<file path="config.mk">
export PLATFORM = asap7
export DESIGN_NAME = mem_stage_lsu
export DESIGN_NICKNAME = d
export VERILOG_FILES = /design/src/rtl/mips_pkg.sv /design/src/rtl/lsu_align.sv /design/src/rtl/mem_stage_lsu.sv
export SDC_FILE = /design/constraint.sdc
export NUM_CORES = 1
export LEC_CHECK = 0
export BUFFER_PORTS_ARGS = -buffer_cell BUFx2_ASAP7_75t_R
export CAP_MARGIN = 20
export CELL_PAD_IN_SITES_DETAIL_PLACEMENT = 2
export CELL_PAD_IN_SITES_GLOBAL_PLACEMENT = 2
export CORE_ASPECT_RATIO = 0.5
export CORE_MARGIN = 3
export CORE_UTILIZATION = 32
export CORNER = TC
export DETAILED_ROUTE_END_ITERATION = 6
export PLACE_DENSITY = 0.8
export SYNTH_ARGS = -nofsm -noshare
export SYNTH_HDL_FRONTEND = slang
export SYNTH_HIERARCHICAL = 1
export SYNTH_MINIMUM_KEEP_SIZE = 0
export SYNTH_SLANG_ARGS = --single-unit
export TNS_END_PERCENT = 5
</file>
<file path="constraint.sdc">
# times in ps, capacitances in fF
create_clock -name clock__i -period 370 [get_ports clock__i]
set_clock_uncertainty 20 [all_clocks]
set_input_delay 37 -clock clock__i [delete_from_list [all_inputs] [get_ports clock__i]]
set_output_delay 37 -clock clock__i [all_outputs]
set_load 5 [all_outputs]
</file>
<file path="src/rtl/mips_pkg.sv">
// rtl/mips_pkg.sv - shared types and helpers for the MEM-stage load/store unit
package mips_pkg;

    typedef enum logic [1:0] {
        MEM_BYTE = 2'b00,
        MEM_HALF = 2'b01,
        MEM_WORD = 2'b10
    } mem_size_t;

    typedef enum logic [1:0] {
        LSU_IDLE = 2'b00,
        LSU_REQ  = 2'b01,
        LSU_DONE = 2'b10
    } lsu_state_t;

    localparam logic [3:0] BYTE_EN_WORD = 4'b1111;

    // The spare 2'b11 encoding behaves as a word access.
    function automatic mem_size_t decode_size(input logic [1:0] size);
        case (size)
            2'b00:   return MEM_BYTE;
            2'b01:   return MEM_HALF;
            default: return MEM_WORD;
        endcase
    endfunction

    function automatic logic is_misaligned(input mem_size_t size, input logic [1:0] addr_lo);
        return ((size == MEM_HALF) && addr_lo[0]) ||
               ((size == MEM_WORD) && (addr_lo != 2'b00));
    endfunction

endpackage

</file>
<file path="src/rtl/lsu_align.sv">
// rtl/lsu_align.sv - little-endian lane steering for stores and extraction for loads
module lsu_align
    import mips_pkg::*;
(
    input  logic [1:0]  i_addr_lo,
    input  mem_size_t   i_size,
    input  logic        i_signed,
    input  logic        i_is_store,
    input  logic [31:0] i_store_data,
    input  logic [31:0] i_rdata,
    output logic [3:0]  o_byte_en,
    output logic [31:0] o_wdata,
    output logic [31:0] o_load_data
);

    logic [31:0] w_shifted;

    assign w_shifted = i_rdata >> {i_addr_lo, 3'b000};

    // Store path: replicate data across lanes, enable only the addressed lanes.
    always_comb begin
        o_byte_en = BYTE_EN_WORD;
        o_wdata   = i_store_data;
        case (i_size)
            MEM_BYTE: begin
                o_byte_en = 4'b0001 << i_addr_lo;
                o_wdata   = {4{i_store_data[7:0]}};
            end
            MEM_HALF: begin
                o_byte_en = i_addr_lo[1] ? 4'b1100 : 4'b0011;
                o_wdata   = {2{i_store_data[15:0]}};
            end
            default: begin
                o_byte_en = BYTE_EN_WORD;
                o_wdata   = i_store_data;
            end
        endcase
        if (!i_is_store) begin
            o_byte_en = BYTE_EN_WORD;
        end
    end

    // Load path: bring the addressed lane down to bit 0, then extend to 32 bits.
    always_comb begin
        o_load_data = w_shifted;
        case (i_size)
            MEM_BYTE: o_load_data = i_signed ? {{24{w_shifted[7]}}, w_shifted[7:0]}
                                             : {24'b0, w_shifted[7:0]};
            MEM_HALF: o_load_data = i_signed ? {{16{w_shifted[15]}}, w_shifted[15:0]}
                                             : {16'b0, w_shifted[15:0]};
            default:  o_load_data = w_shifted;
        endcase
    end

endmodule

</file>
<file path="src/rtl/mem_stage_lsu.sv">
// rtl/mem_stage_lsu.sv - MEM-stage load/store unit with req/ack data-memory port
module mem_stage_lsu
    import mips_pkg::*;
#(
    parameter int unsigned TIMEOUT_CYCLES = 64
)(
    input  logic        clock__i,
    input  logic        reset_n__i,
    input  logic        MemRead__i,
    input  logic        MemWrite__i,
    input  logic [1:0]  MemSize__i,
    input  logic        MemSigned__i,
    input  logic [31:0] ALUData__i,
    input  logic [31:0] StoreData__i,
    input  logic        RegWrite__i,
    input  logic        MemToReg__i,
    input  logic [4:0]  WBReg__i,
    output logic        DMemReq__o,
    output logic        DMemWe__o,
    output logic [31:0] DMemAddr__o,
    output logic [3:0]  DMemByteEn__o,
    output logic [31:0] DMemWData__o,
    input  logic        DMemAck__i,
    input  logic [31:0] DMemRData__i,
    output logic        RegWrite__o,
    output logic        MemToReg__o,
    output logic [31:0] MemReadData__o,
    output logic [31:0] ALUData__o,
    output logic [4:0]  WBReg__o,
    output logic        Stall__o,
    output logic        MisalignExc__o,
    output logic        BusErr__o
);

    localparam int unsigned CNT_W = (TIMEOUT_CYCLES > 1) ? $clog2(TIMEOUT_CYCLES) : 1;
    localparam logic [CNT_W-1:0] TO_LAST = CNT_W'((TIMEOUT_CYCLES == 0) ? 0 : TIMEOUT_CYCLES - 1);

    lsu_state_t       r_state;
    lsu_state_t       w_next_state;
    logic             r_abort;
    logic [CNT_W-1:0] r_count;
    logic             r_req;
    logic             r_we;
    logic [31:0]      r_addr;
    logic [3:0]       r_be;
    logic [31:0]      r_wdata;
    logic [31:0]      r_load;

    logic             w_memop;
    logic             w_misaligned;
    logic             w_start;
    logic             w_timeout;
    mem_size_t        w_size;
    logic [3:0]       w_byte_en;
    logic [31:0]      w_wdata;
    logic [31:0]      w_load_data;

    assign w_memop      = MemRead__i | MemWrite__i;
    assign w_size       = decode_size(MemSize__i);
    assign w_misaligned = is_misaligned(w_size, ALUData__i[1:0]);
    assign w_timeout    = (TIMEOUT_CYCLES != 0) && (r_count == TO_LAST) && !DMemAck__i;

    lsu_align u_align (
        .i_addr_lo    (ALUData__i[1:0]),
        .i_size       (w_size),
        .i_signed     (MemSigned__i),
        .i_is_store   (MemWrite__i),
        .i_store_data (StoreData__i),
        .i_rdata      (DMemRData__i),
        .o_byte_en    (w_byte_en),
        .o_wdata      (w_wdata),
        .o_load_data  (w_load_data)
    );

    assign DMemReq__o    = r_req;
    assign DMemWe__o     = r_we;
    assign DMemAddr__o   = r_addr;
    assign DMemByteEn__o = r_be;
    assign DMemWData__o  = r_wdata;
    assign ALUData__o    = ALUData__i;
    assign WBReg__o      = WBReg__i;

    // State register; reset drops any outstanding access immediately.
    always_ff @(posedge clock__i or negedge reset_n__i) begin
        if (!reset_n__i) begin
            r_state <= LSU_IDLE;
        end else begin
            r_state <= w_next_state;
        end
    end

    // Next state, stall and bubble insertion toward MEM/WB.
    always_comb begin
        w_next_state   = r_state;
        w_start        = 1'b0;
        Stall__o       = 1'b0;
        RegWrite__o    = RegWrite__i;
        MemToReg__o    = MemToReg__i;
        MemReadData__o = 32'b0;
        MisalignExc__o = 1'b0;
        BusErr__o      = 1'b0;
        case (r_state)
            LSU_IDLE: begin
                if (w_memop && w_misaligned) begin
                    MisalignExc__o = 1'b1;
                    RegWrite__o    = 1'b0;
                end else if (w_memop) begin
                    w_start      = 1'b1;
                    w_next_state = LSU_REQ;
                    Stall__o     = 1'b1;
                    RegWrite__o  = 1'b0;
                    MemToReg__o  = 1'b0;
                end
            end
            LSU_REQ: begin
                Stall__o    = 1'b1;
                RegWrite__o = 1'b0;
                MemToReg__o = 1'b0;
                if (DMemAck__i) begin
                    w_next_state = LSU_DONE;
                end else if (w_timeout) begin
                    BusErr__o    = 1'b1;
                    w_next_state = LSU_DONE;
                end
            end
            LSU_DONE: begin
                MemReadData__o = r_load;
                RegWrite__o    = RegWrite__i & ~r_abort;
                w_next_state   = LSU_IDLE;
            end
            default: begin
                w_next_state = LSU_IDLE;
            end
        endcase
    end

    // Request registers, wait counter and load-data capture.
    always_ff @(posedge clock__i or negedge reset_n__i) begin
        if (!reset_n__i) begin
            r_req   <= 1'b0;
            r_we    <= 1'b0;
            r_addr  <= 32'b0;
            r_be    <= 4'b0;
            r_wdata <= 32'b0;
            r_load  <= 32'b0;
            r_count <= '0;
            r_abort <= 1'b0;
        end else begin
            case (r_state)
                LSU_IDLE: begin
                    if (w_start) begin
                        r_req   <= 1'b1;
                        r_we    <= MemWrite__i;
                        r_addr  <= {ALUData__i[31:2], 2'b00};
                        r_be    <= w_byte_en;
                        r_wdata <= w_wdata;
                        r_count <= '0;
                        r_abort <= 1'b0;
                    end
                end
                LSU_REQ: begin
                    r_count <= r_count + CNT_W'(1);
                    if (DMemAck__i) begin
                        r_req  <= 1'b0;
                        r_load <= w_load_data;
                    end else if (w_timeout) begin
                        r_req   <= 1'b0;
                        r_load  <= 32'b0;
                        r_abort <= 1'b1;
                    end
                end
                default: begin
                end
            endcase
        end
    end

endmodule
</file>
# After elaboration in Yosys (flattened, before gate mapping)
# Index checks and enable logic that the tools add are counted.
# op_classes
n_addsub	1
multipliers	0
div	0
magnitude_cmp	0
n_eq_ne	12
shift	2
n_mux	41
n_bitwise	3
n_reduce_logical	18
# ops
operator	n
32-bit 2-to-1 mux	5
32-bit one-hot mux with 2 select lines	2
32-bit by 5-bit >> shifter with 32-bit output	1
1-bit 2-to-1 mux	18
6-bit one-hot mux with 2 select lines	1
2-bit inequality test (second input constant)	5
2-bit 2-to-1 mux	4
4-bit 2-to-1 mux	2
1-bit one-hot mux with 2 select lines	4
2-bit one-hot mux with 2 select lines	2
4-bit one-hot mux with 2 select lines	1
6-bit by 1-bit adder with 6-bit output (second input constant)	1
2-bit by 1-bit == test with 1-bit output (second input constant)	3
6-bit == test (second input constant)	1
2-bit logical NOT	3
6-bit 2-to-1 mux	1
2-bit AND reduction	3
3-bit AND reduction	2
2-bit nonzero test	3
2-bit == test (second input constant)	2
1-bit logical AND	4
4-bit AND reduction	1
1-bit by 2-bit << shifter with 4-bit output (first input constant)	1
3-bit inequality test (second input constant)	1
other kinds (6)	6
# word_totals
register_bits	109
latchBits	0
ramBits	0
romBits	0
out_inout_bits	144
wordCells	86
mem_count	0

# Depth between registers and ports, before layout
# Gate-level depths: netlist of the first run.
# depth
depth_word	10
mapped_depth	8
depth_no_buf	7

# By module
# The synthesis of the first run kept the hierarchy.
# modules_own_cells
mod	instances	cells_per_inst	area_each_um2	seq_area_each_um2
mem_stage_lsu	1	540	76.239	41.320
lsu_align	1	207	19.187	0.000

# Worst setup path before layout of the first run
# No wires, ideal clock.
# synth_timing
path_type	reg-to-output
from	register r_state[0]
to	output port MemToReg__o
t_arrival_ps	227.0
slack_ps	86.0
stages_incl_launch_ff	8
n_path_buf	3
path_cell_list	DFFASRHQNx1 -> BUFx6f -> OA211x2 -> AND3x1 -> BUFx6f -> BUFx12f -> NOR2x2 -> AND2x2
# synth_between
elab_chain_cells	2
elab_cells_between_ends	3
# synth_rtl
item	line_no	text
start, declared	mem_stage_lsu.sv:38	lsu_state_t r_state;
start signal, assigned	mem_stage_lsu.sv:88	r_state <= w_next_state;
2-bit by 1-bit == test with 1-bit output or 2-bit logical NOT (tied branches)	mem_stage_lsu.sv:102	case (r_state)
1-bit one-hot mux with 2 select lines (*)	mem_stage_lsu.sv:102	
end, declared	mem_stage_lsu.sv:26	output logic MemToReg__o,
# Mark *: on every way between the ends. The rest lies on a longest branch, timed or not.

# Final worst setup path of the first run
# layout_timing
from	register r_state[1]
to	output port RegWrite__o
# layout_between
elab_chain_cells	2
elab_cells_between_ends	4
# layout_rtl
item	line_no	text
2-bit == test (tied with other cells)	mem_stage_lsu.sv:102	
1-bit one-hot mux with 3 select lines (*)	mem_stage_lsu.sv:102	
end, declared	mem_stage_lsu.sv:25	output logic RegWrite__o,
# Marked as above.

==> run summary, run 1 <==
status: finished, final reports clean
Post-Syn Instances: 747
number of global-route vias before repair: 8289
Top delay family on crit path: buffers and inverters
H-Tree Depth: 3
overall power: 0.00159 W
Cell Area, Synth: 95.4 sq um
M4 usage: 0.0301
final hold violation count: 0
crit-path cells: BUFx3 > INVx1 > BUFx3 > OR4x1 > AOI21x1 > BUFx2
Worst R2R Start: r_state[0]
share of cells above drive strength 1: 0.424
Mean Syn Cell Area: 0.128 sq um
DRT antenna net count: 0
WP data required: 313 ps
worst hold path class: primary input to async pin
Final TNS setup: 0 ps
pwr dens: 13000 nW/um^2
max-slew violations: 0
largest net degree at the start of global routing: 93
fillcell total: 1985
vias per cell: 6.84
Die Wd: 30.4 um
Lkg Pwr: 85.4 nW
Synth Flop Type: DFFASRHQNx1
slowest cell on the critical path: DFFASRHQNx1
CTS Buf Count: 9
clk buf depth: 2
number of synthesized register bits: 109
CP Launch Type: flop
synth warn: 33
post-synthesis sequential area ratio: 0.433
Worst setup startpoint: r_state[1]
TritonCTS clock tree: built
CP dominant cell by count: BUFx3
Starting Density: 0.330
Std-Cell Rows: 44
Netlist cell types: 29
Skew-Pair Late Insertion Delay: 59 ps
Yosys top cell by area: DFFASRHQNx1
VDD IR max: 3.07 mV
minimum clock period: 349 ps
WS Path Type: flop to primary output
I/O pin count: 255
ANT cells: 0
worst-margin pin slew: 190 ps
M2 Usage GRT: 0.118
crit path DAT: 292 ps
Yosys top cell area share: 0.433
Final Cycle Share: 0.943
GR peak layer: M3
worst-path maximum fanout: 35
final WL: 3.58 mm
Layout area overhead: 28.4%
clock sinks: 109
Worst setup EP type: primary output
Max-slew headroom: 0.406
Area contributors post-synth: DFFASRHQNx1, AO21x1, AND2x2
first-pass GRT wire length: 5.10 mm
max-cap viol count: 0
async set-or-reset flop fraction in the synthesized netlist: 1.00
Critical Path Max Stage Delay: 62 ps
Nets: 1226
Core Area: 289 sq um
final setup fails: 0
input/output buffers: 242
die height: 18.2 um
fmax: 2870 MHz
DRC violations left: 0
Clock transition at path regs: 20 ps
M3 usage: 0.173
First-pass DRT Iterations: 4
GRT Overall Usage: 0.0755
number of DRC markers in iteration 0: 240
die area: 554 sq um
total gr overflow: 0
RSZ-0062 raised after global routing: false
worst path bufs/invs: 4
vias post-DR: 8264
Avg WL per Cell: 2.96 um
DP HPWL: 2.66 mm
clk root buf: BUFx8
gpl congestion: 0.548
==> cell type report <==
class	count	area, sq um	area share
Clock buffer	13	1.97	0.0161
Clock inverter	3	0.248	0.00202
Inverter	118	5.21	0.0425
Multi-Input combinational cell	420	40.3	0.329
Sequential cell	109	41.3	0.337
Tap cell	88	2.57	0.0209
Tie cell	111	4.86	0.0396
Timing Repair Buffer	346	26.0	0.213
==> report_power, final <==
part           switching, W  total [W]  internal (W)
clock network      0.000121   0.000225      0.000104
logic              0.000469   0.000783      0.000314
registers         0.0000864   0.000586      0.000500
total              0.000676    0.00159      0.000918
==> final timing paths <==
| path | end | slack, ps | cells after the start |
|---|---|---|---|
| worst max-delay path | RegWrite__o | 21 | 6 |
| worst min-delay path | DMemAddr__o[31] | 0.005 | 3 |
| worst max register to register | DMemAddr__o[7] | 53 | 5 |
| worst min register to register | r_load[20] | 48 | 2 |
| max in group asynchronous | DMemWData__o[20] | 217 | 4 |
| min in group clock__i | DMemWe__o | 4 | 3 |
==> layer usage <==
metal  routed length (um)  part of all wire
M3                   1850              0.52
M4                    283             0.079
M2                   1040              0.29
M7                      3           0.00084
M5                    395              0.11
M6                      0                 0
==> cell families (layout without fill, tap and decap cells) <==
group | Yosys count | after routing | synth area share
compound gates | 218 | 218 | 0.235
buf+inv | 216 | 480 | 0.144
flops | 109 | 109 | 0.433
other cells | 2 | 111 | 0.000917
simple gates | 202 | 202 | 0.187
==> worst min-delay path, cell delays in order <==
cell,delay [ps]
BUFx2,13
BUFx2,16
BUFx3,45
==> through the flow <==
stage	instances	instance area, sq um	hold WS (ps)	worst slack (ps)	utilization
detailed placement	1106	114	44.8	55.6	0.394
finish	1208	123	0.00452	21.1	0.423
global route	1208	123	0.0910	6.97	0.423
global placement	1106	114	43.1	62.6	0.394
CTS	1204	122	0.288	3.71	0.422
floorplan	856	100	-4.16	86.0	-
==> layout by cell type (no fill, tap or decap), drive strengths merged, types with 4 or more instances in the layout <==
cell type / instances
BUF: 359
AO21: 144
INV: 121
DFFASRHQN: 109
TIEHI: 109
NOR2: 71
AND2: 70
AND3: 42
AO32: 32
AO221: 18
AO22: 7
OR3: 6
NAND2: 5
OAI21: 5
OA21: 5
OR2: 4
==> sequential cells by signal (all words and copies together), names as in the netlist <==
register,cells
DMemWe__o,1
DMemReq__o,1
r_state,2
r_count,6
r_abort,1
DMemByteEn__o,4
DMemAddr__o,30
r_load,32
DMemWData__o,32
==> cells in the mapped netlist (all sizes together) (3+ instances only) <==
| cell | number |
|---|---|
| AND2 | 70 |
| OR3 | 6 |
| NAND2 | 5 |
| AOI211 | 3 |
| AO32 | 32 |
| DFFASRHQN | 109 |
| OR2 | 4 |
| AO22 | 7 |
| OA21 | 5 |
| AOI21 | 3 |
| BUF | 98 |
| INV | 118 |
| NOR2 | 71 |
| AO21 | 144 |
| OR4 | 3 |
| OAI21 | 5 |
| AO221 | 18 |
| AND3 | 42 |
==> what timing repair did <==
action                                 CTS  global route
setup endpoints to repair                1             1
gates resized for setup                  1             1
hold buffers                            82             3
setup buffers                            0             1
endpoints found under the hold margin  100             3
cloned                                   0             0
Power figures use the tool's default switching activity.
==> inputs of run 2 (changes only) <==
--- a/config.mk
+++ b/config.mk
@@ -11,10 +11,11 @@
 export CELL_PAD_IN_SITES_GLOBAL_PLACEMENT = 2
 export CORE_ASPECT_RATIO = 0.5
 export CORE_MARGIN = 3
-export CORE_UTILIZATION = 32
+export CORE_UTILIZATION = 29
 export CORNER = TC
 export DETAILED_ROUTE_END_ITERATION = 6
-export PLACE_DENSITY = 0.8
+export PLACE_DENSITY = 0.77
+export SLEW_MARGIN = 20
 export SYNTH_ARGS = -nofsm -noshare
 export SYNTH_HDL_FRONTEND = slang
 export SYNTH_HIERARCHICAL = 1
==> constraint.sdc (replaced) <==
# times in ps, capacitances in fF
create_clock -name clock__i -period 310 [get_ports clock__i]
set_clock_uncertainty 20 [all_clocks]
set_input_delay 31 -clock clock__i [delete_from_list [all_inputs] [get_ports clock__i]]
set_output_delay 31 -clock clock__i [all_outputs]
set_load 5 [all_outputs]
==> run summary, run 2 (same netlist as run 1, synthesis figures left out) <==
status: finished, final reports clean
final WL: 3.74 mm (+4.5%)
worst-path maximum fanout: 3 (-91%)
P_int: 0.00114 W (+25%)
Core Area: 318 sq um (+9.9%)
Place WS: 11.2 ps (-44.4 ps)
Clock power frac: 0.144 (+0.003)
slowest cell on the critical path: DFFASRHQNx1
Final TNS setup: 0 ps (unchanged)
most frequent cells in the layout: BUFx2, INVx1, AO21x1, DFFASRHQNx1, TIEHIx1
DRT antenna net count: 0 (unchanged)
First-pass DRT Iterations: 4 (unchanged)
gpl congestion: 0.532 (-2.8%)
GRT Overall Usage: 0.0737 (-0.00186)
WP data required: 259 ps (-54 ps)
Critical Path Max Stage Delay: 65 ps (+3 ps)
DRC violations left: 0 (unchanged)
VDD IR max: 3.99 mV (+30%)
die area: 596 sq um (+7.6%)
most common cell after layout, fill and taps aside: BUFx2
CP Launch Type: flop
first-pass GRT wire length: 5.39 mm (+5.6%)
total gr overflow: 0 (unchanged)
number of global-route vias before repair: 8571 (+3.4%)
max-slew violations: 0 (unchanged)
overall power: 0.00197 W (+24%)
RSZ-0062 raised after global routing: true
Worst setup EP type: primary output
WHS: 3.20 ps (+3.20 ps)
worst-margin pin slew: 119 ps (-71.7 ps)
clock sinks: 109 (unchanged)
Max-slew headroom: 0.630 (+0.224)
final hold violation count: 0 (unchanged)
Final Cycle Share: 1.00
crit path DAT: 259 ps (-33 ps)
worst hold path class: primary input to flop
Std-Cell Rows: 46 (+4.5%)
Final Worst Setup Slack: 0.00339 ps (-21.1 ps)
Clock transition at path regs: 20 ps (about the same)
DP HPWL: 2.78 mm (+4.4%)
vias post-DR: 8355 (+1.1%)
final setup fails: 0 (unchanged)
clk buf depth: 2 (unchanged)
largest net degree at the start of global routing: 87 (-6.5%)
Avg WL per Cell: 2.95 um (-0.44%)
sequential share of power: 0.355 (-0.013)
crit-path cells: OR4x1 > NOR3x1 > AND3x1 > BUFx3
H-Tree Depth: 3 (unchanged)
clk root buf: BUFx8
minimum clock period: 310 ps
die height: 18.8 um (+3.4%)
CTS Buf Count: 9 (unchanged)
Starting Density: 0.300 (-0.0296)
vias per cell: 6.59 (-3.7%)
ANT cells: 0 (unchanged)
input/output buffers: 242 (unchanged)
Skew-Pair Late Insertion Delay: 59 ps (about the same)
number of DRC markers in iteration 0: 295 (+23%)
Comb pwr share: 0.501 (+0.010)
WS Path Type: flop to primary output
P_sw: 0.000825 W (+22%)
share of cells above drive strength 1: 0.450 (+0.0255)
fmax: 3230 MHz
pwr dens: 15400 nW/um^2 (+18%)
FF-to-FF setup slack: 10 ps (-43 ps)
Lkg Pwr: 92.1 nW (+7.8%)
Die Wd: 31.7 um (+4.0%)
max-cap viol count: 0 (unchanged)
Nets: 1258 (+2.6%)
switch share: 0.419 (-0.00528)
Top delay family on crit path: simple AND/OR/NAND/NOR gates
worst path bufs/invs: 1 (-3)
TritonCTS clock tree: built
Layout area overhead: 33.9%
I/O pin count: 255 (unchanged)
## run 2: cell type report
class                           instances  area [sq um]
Inverter                              118          5.22
Tie cell                              111          4.86
Sequential cell                       109          41.3
Multi-Input combinational cell        420          41.1
Fill cell                            2071           190
Tap cell                              116          3.38
Clock inverter                          2         0.190
Timing Repair Buffer                  378          29.6
Clock buffer                           14          2.17
## run 2: worst paths after layout
path                                   from               to  depth (start not counted)
min                        DMemRData__i[24]       r_load[24]                          3
min reg2reg                      r_load[18]       r_load[18]                          2
min in group asynchronous        reset_n__i       r_count[4]                          4
max reg2reg                      r_state[0]   DMemAddr__o[6]                          6
max                              r_count[3]        BusErr__o                          4
max in group asynchronous        reset_n__i  DMemWData__o[2]                          4
## run 2: timing repair
action / 4_1_cts / 5_1_grt
hold buffers: 94 / 1
setup endpoints to repair: 29 / 48
setup buffers: 7 / 1
pin swaps: 2 / 5
gates cloned: 1 / 1
hold endpoints to repair: 84 / 1
resized for setup: 13 / 16
## run 2: worst min-delay path: stages
cell and delay, ps:
BUFx2 18, AO221x1 24, AO32x1 23
## run 2: through the flow
step	util	cells	cell area, sq um
2_1_floorplan	-	856	100
3_3_place_gp	0.366	1148	116
3_5_place_dp	0.366	1148	116
4_1_cts	0.398	1265	126
5_1_grt	0.402	1268	128
6_report	0.402	1268	128
## run 2: metal layers
| metal | share of wire | track usage | wire (um) | vias to the layer above |
|---|---|---|---|---|
| M6 | 0 | 0 | 0 | 0 |
| M3 | 0.54 | 0.172 | 2020 | 458 |
| M2 | 0.29 | 0.116 | 1080 | 4547 |
| M1 | - | - | - | 3099 |
| M7 | 0 | 0 | 0 | - |
| M5 | 0.096 | 0.0402 | 360 | 0 |
| M4 | 0.073 | 0.0276 | 274 | 251 |
## run 2: power groups by stage
stage | clock (W) | combinational (W) | sequential [W]
2_1_floorplan | 0 | 0.000694 | 0.000693
3_3_place_gp | 0 | 0.000929 | 0.000701
3_5_place_dp | 0 | 0.000939 | 0.000706
4_1_cts | 0.000287 | 0.000979 | 0.000694
5_1_grt | 0.000298 | 0.00104 | 0.000709
6_report | 0.000284 | 0.000986 | 0.000699
==> inputs of run 3 (changes only) <==
--- a/config.mk
+++ b/config.mk
@@ -15,6 +15,7 @@
 export CORNER = TC
 export DETAILED_ROUTE_END_ITERATION = 6
 export PLACE_DENSITY = 0.77
+export REMOVE_ABC_BUFFERS = 1
 export SLEW_MARGIN = 20
 export SYNTH_ARGS = -nofsm -noshare
 export SYNTH_HDL_FRONTEND = slang
==> run summary, run 3 (same netlist as run 1, synthesis figures left out) <==
Layout area overhead: 34.1%
DP Cell Count: 1143 (-0.44%)
Nets: 1263 (+0.40%)
CP Launch Type: flop
Std-Cell Rows: 46 (unchanged)
clock sinks: 109 (unchanged)
input/output buffers: 242 (unchanged)
minimum clock period: 308 ps (-1.62 ps)
first-pass GRT wire length: 5.20 mm (-3.6%)
fmax: 3240 MHz (+0.53%)
Max-slew headroom: 0.630 (about the same)
Lkg Pwr: 94.0 nW (+2.0%)
Core Area: 318 sq um (unchanged)
Starting Density: 0.300 (unchanged)
share of cells above drive strength 1: 0.444 (-0.00540)
ANT cells: 0 (unchanged)
DRT antenna net count: 0 (unchanged)
post-layout instance area: 128 sq um (+0.19%)
worst-margin pin slew: 118 ps (-0.160 ps)
First-pass DRT Iterations: 5 (+1)
final hold violation count: 0 (unchanged)
vias per cell: 6.57 (-0.30%)
CTS Buf Count: 9 (unchanged)
max-cap viol count: 0 (unchanged)
clk root buf: BUFx8
Clock transition at path regs: 22 ps (+2 ps)
max-slew violations: 0 (unchanged)
WP data required: 259 ps (about the same)
status: finished, final reports clean
most frequent cells in the layout: BUFx2, INVx1, AO21x1, DFFASRHQNx1, TIEHIx1
final WL: 3.62 mm (-3.2%)
I/O pin count: 255 (unchanged)
Final Cycle Share: 0.995 (-0.00523)
final setup fails: 0 (unchanged)
final core occ: 0.403 (+0.000780)
overall power: 0.00197 W (about the same)
WHS: 1.21 ps (-1.99 ps)
M3 Wirelength: 1.92 mm (-5.1%)
total gr overflow: 0 (unchanged)
RSZ-0062 raised after global routing: true
DP HPWL: 2.66 mm (-4.2%)
Worst setup EP type: primary output
Avg WL per Cell: 2.84 um (-3.5%)
Skew-Pair Late Insertion Delay: 59 ps (about the same)
gpl congestion: 0.542 (+1.9%)
crit path DAT: 257 ps (-2 ps)
worst hold path class: primary input to async pin
Die Wd: 31.7 um (unchanged)
WL M2: 1.02 mm (-5.0%)
non-filler cells, final: 1273 (+0.39%)
number of global-route vias before repair: 8393 (-2.1%)
largest net degree at the start of global routing: 97 (+11%)
TritonCTS clock tree: built
GRT Overall Usage: 0.0705 (-0.00321)
die height: 18.8 um (unchanged)
M4 WL: 276 um (+0.73%)
fillcell total: 2115 (+2.1%)
number of DRC markers in iteration 0: 164 (-44%)
vias post-DR: 8363 (+0.096%)
most common cell after layout, fill and taps aside: BUFx2
clk buf depth: 2 (unchanged)
VDD IR max: 3.63 mV (-9.0%)
cell area after placement: 116 sq um (-0.53%)
die area: 596 sq um (unchanged)
WS Path Type: flop to primary output
worst-path maximum fanout: 3 (unchanged)
pwr dens: 15400 nW/um^2 (-0.25%)
H-Tree Depth: 3 (unchanged)
DRC violations left: 0 (unchanged)
-- run 3: cell count changes in the layout (fill, tap and decap cells not counted), sizes merged --
| cell | previous run | this run |
|---|---|---|
| BUF | 392 | 397 |
-- run 3: metal layers --
metal / vias to the layer above / GRT usage / part of all wire
M7: - / 0 / 0
M6: 0 / 0.000407 / 0.00028
M5: 8 / 0.0458 / 0.11
M4: 266 / 0.0266 / 0.076
M3: 506 / 0.159 / 0.53
M2: 4474 / 0.111 / 0.28
M1: 3109 / - / -
-- run 3: final cells by class --
class,count,area (sq um),share of cell area
tap,116,3.38,0.0264
tie,111,4.86,0.0379
clock inverter,2,0.160,0.00125
inverter,118,5.26,0.0411
multi-input combinational,420,40.5,0.316
timing repair buffer,383,30.2,0.236
sequential,109,41.3,0.323
clock buffer,14,2.38,0.0186
-- run 3: critical path, stage by stage (launching register included) --
cell         delay [ps]
DFFASRHQNx1          63
OA211x2              46
AND3x4               33
NOR2x2               15
AND2x4               21
BUFx6f               18
-- run 3: path summary, 6_finish.rpt --
check                              endpoint  slack (ps)             start  cells past startpoint
max in group asynchronous   DMemAddr__o[24]         218        reset_n__i                      4
setup reg to reg           DMemWData__o[20]           2        r_state[0]                      6
min in group clock__i            r_load[28]           4  DMemRData__i[28]                      3
hold reg to reg                  r_load[15]          47        r_load[15]                      2
setup / recovery                MemToReg__o           2        r_state[0]                      5
hold / removal                   r_load[31]           1        reset_n__i                      4
-- run 3: repair_timing --
action | CTS | global route
setup buffers | 7 | 10
cloned | 1 | 0
resized for setup | 19 | 35
pin swaps | 3 | 3
hold buffers | 97 | 0
endpoints found under the setup margin | 35 | 36
endpoints found under the hold margin | 84 | 0
-- run 3: through the flow --
step	setup TNS (ps)	setup slack (ps)
after global routing	-62.0	-8.07
after CTS	-3.20	-3.17
after global placement	0	18.7
final	0	1.63
after floorplan	-41788	-556
after detailed placement	0	12.5
-- run 3: report_power, final --
group	total, W	internal [W]	switching (W)	leakage, nW
Sequential	0.000691	0.000596	0.0000953	18.0
Clock	0.000297	0.000151	0.000146	3.42
Combinational	0.000979	0.000409	0.000570	72.6
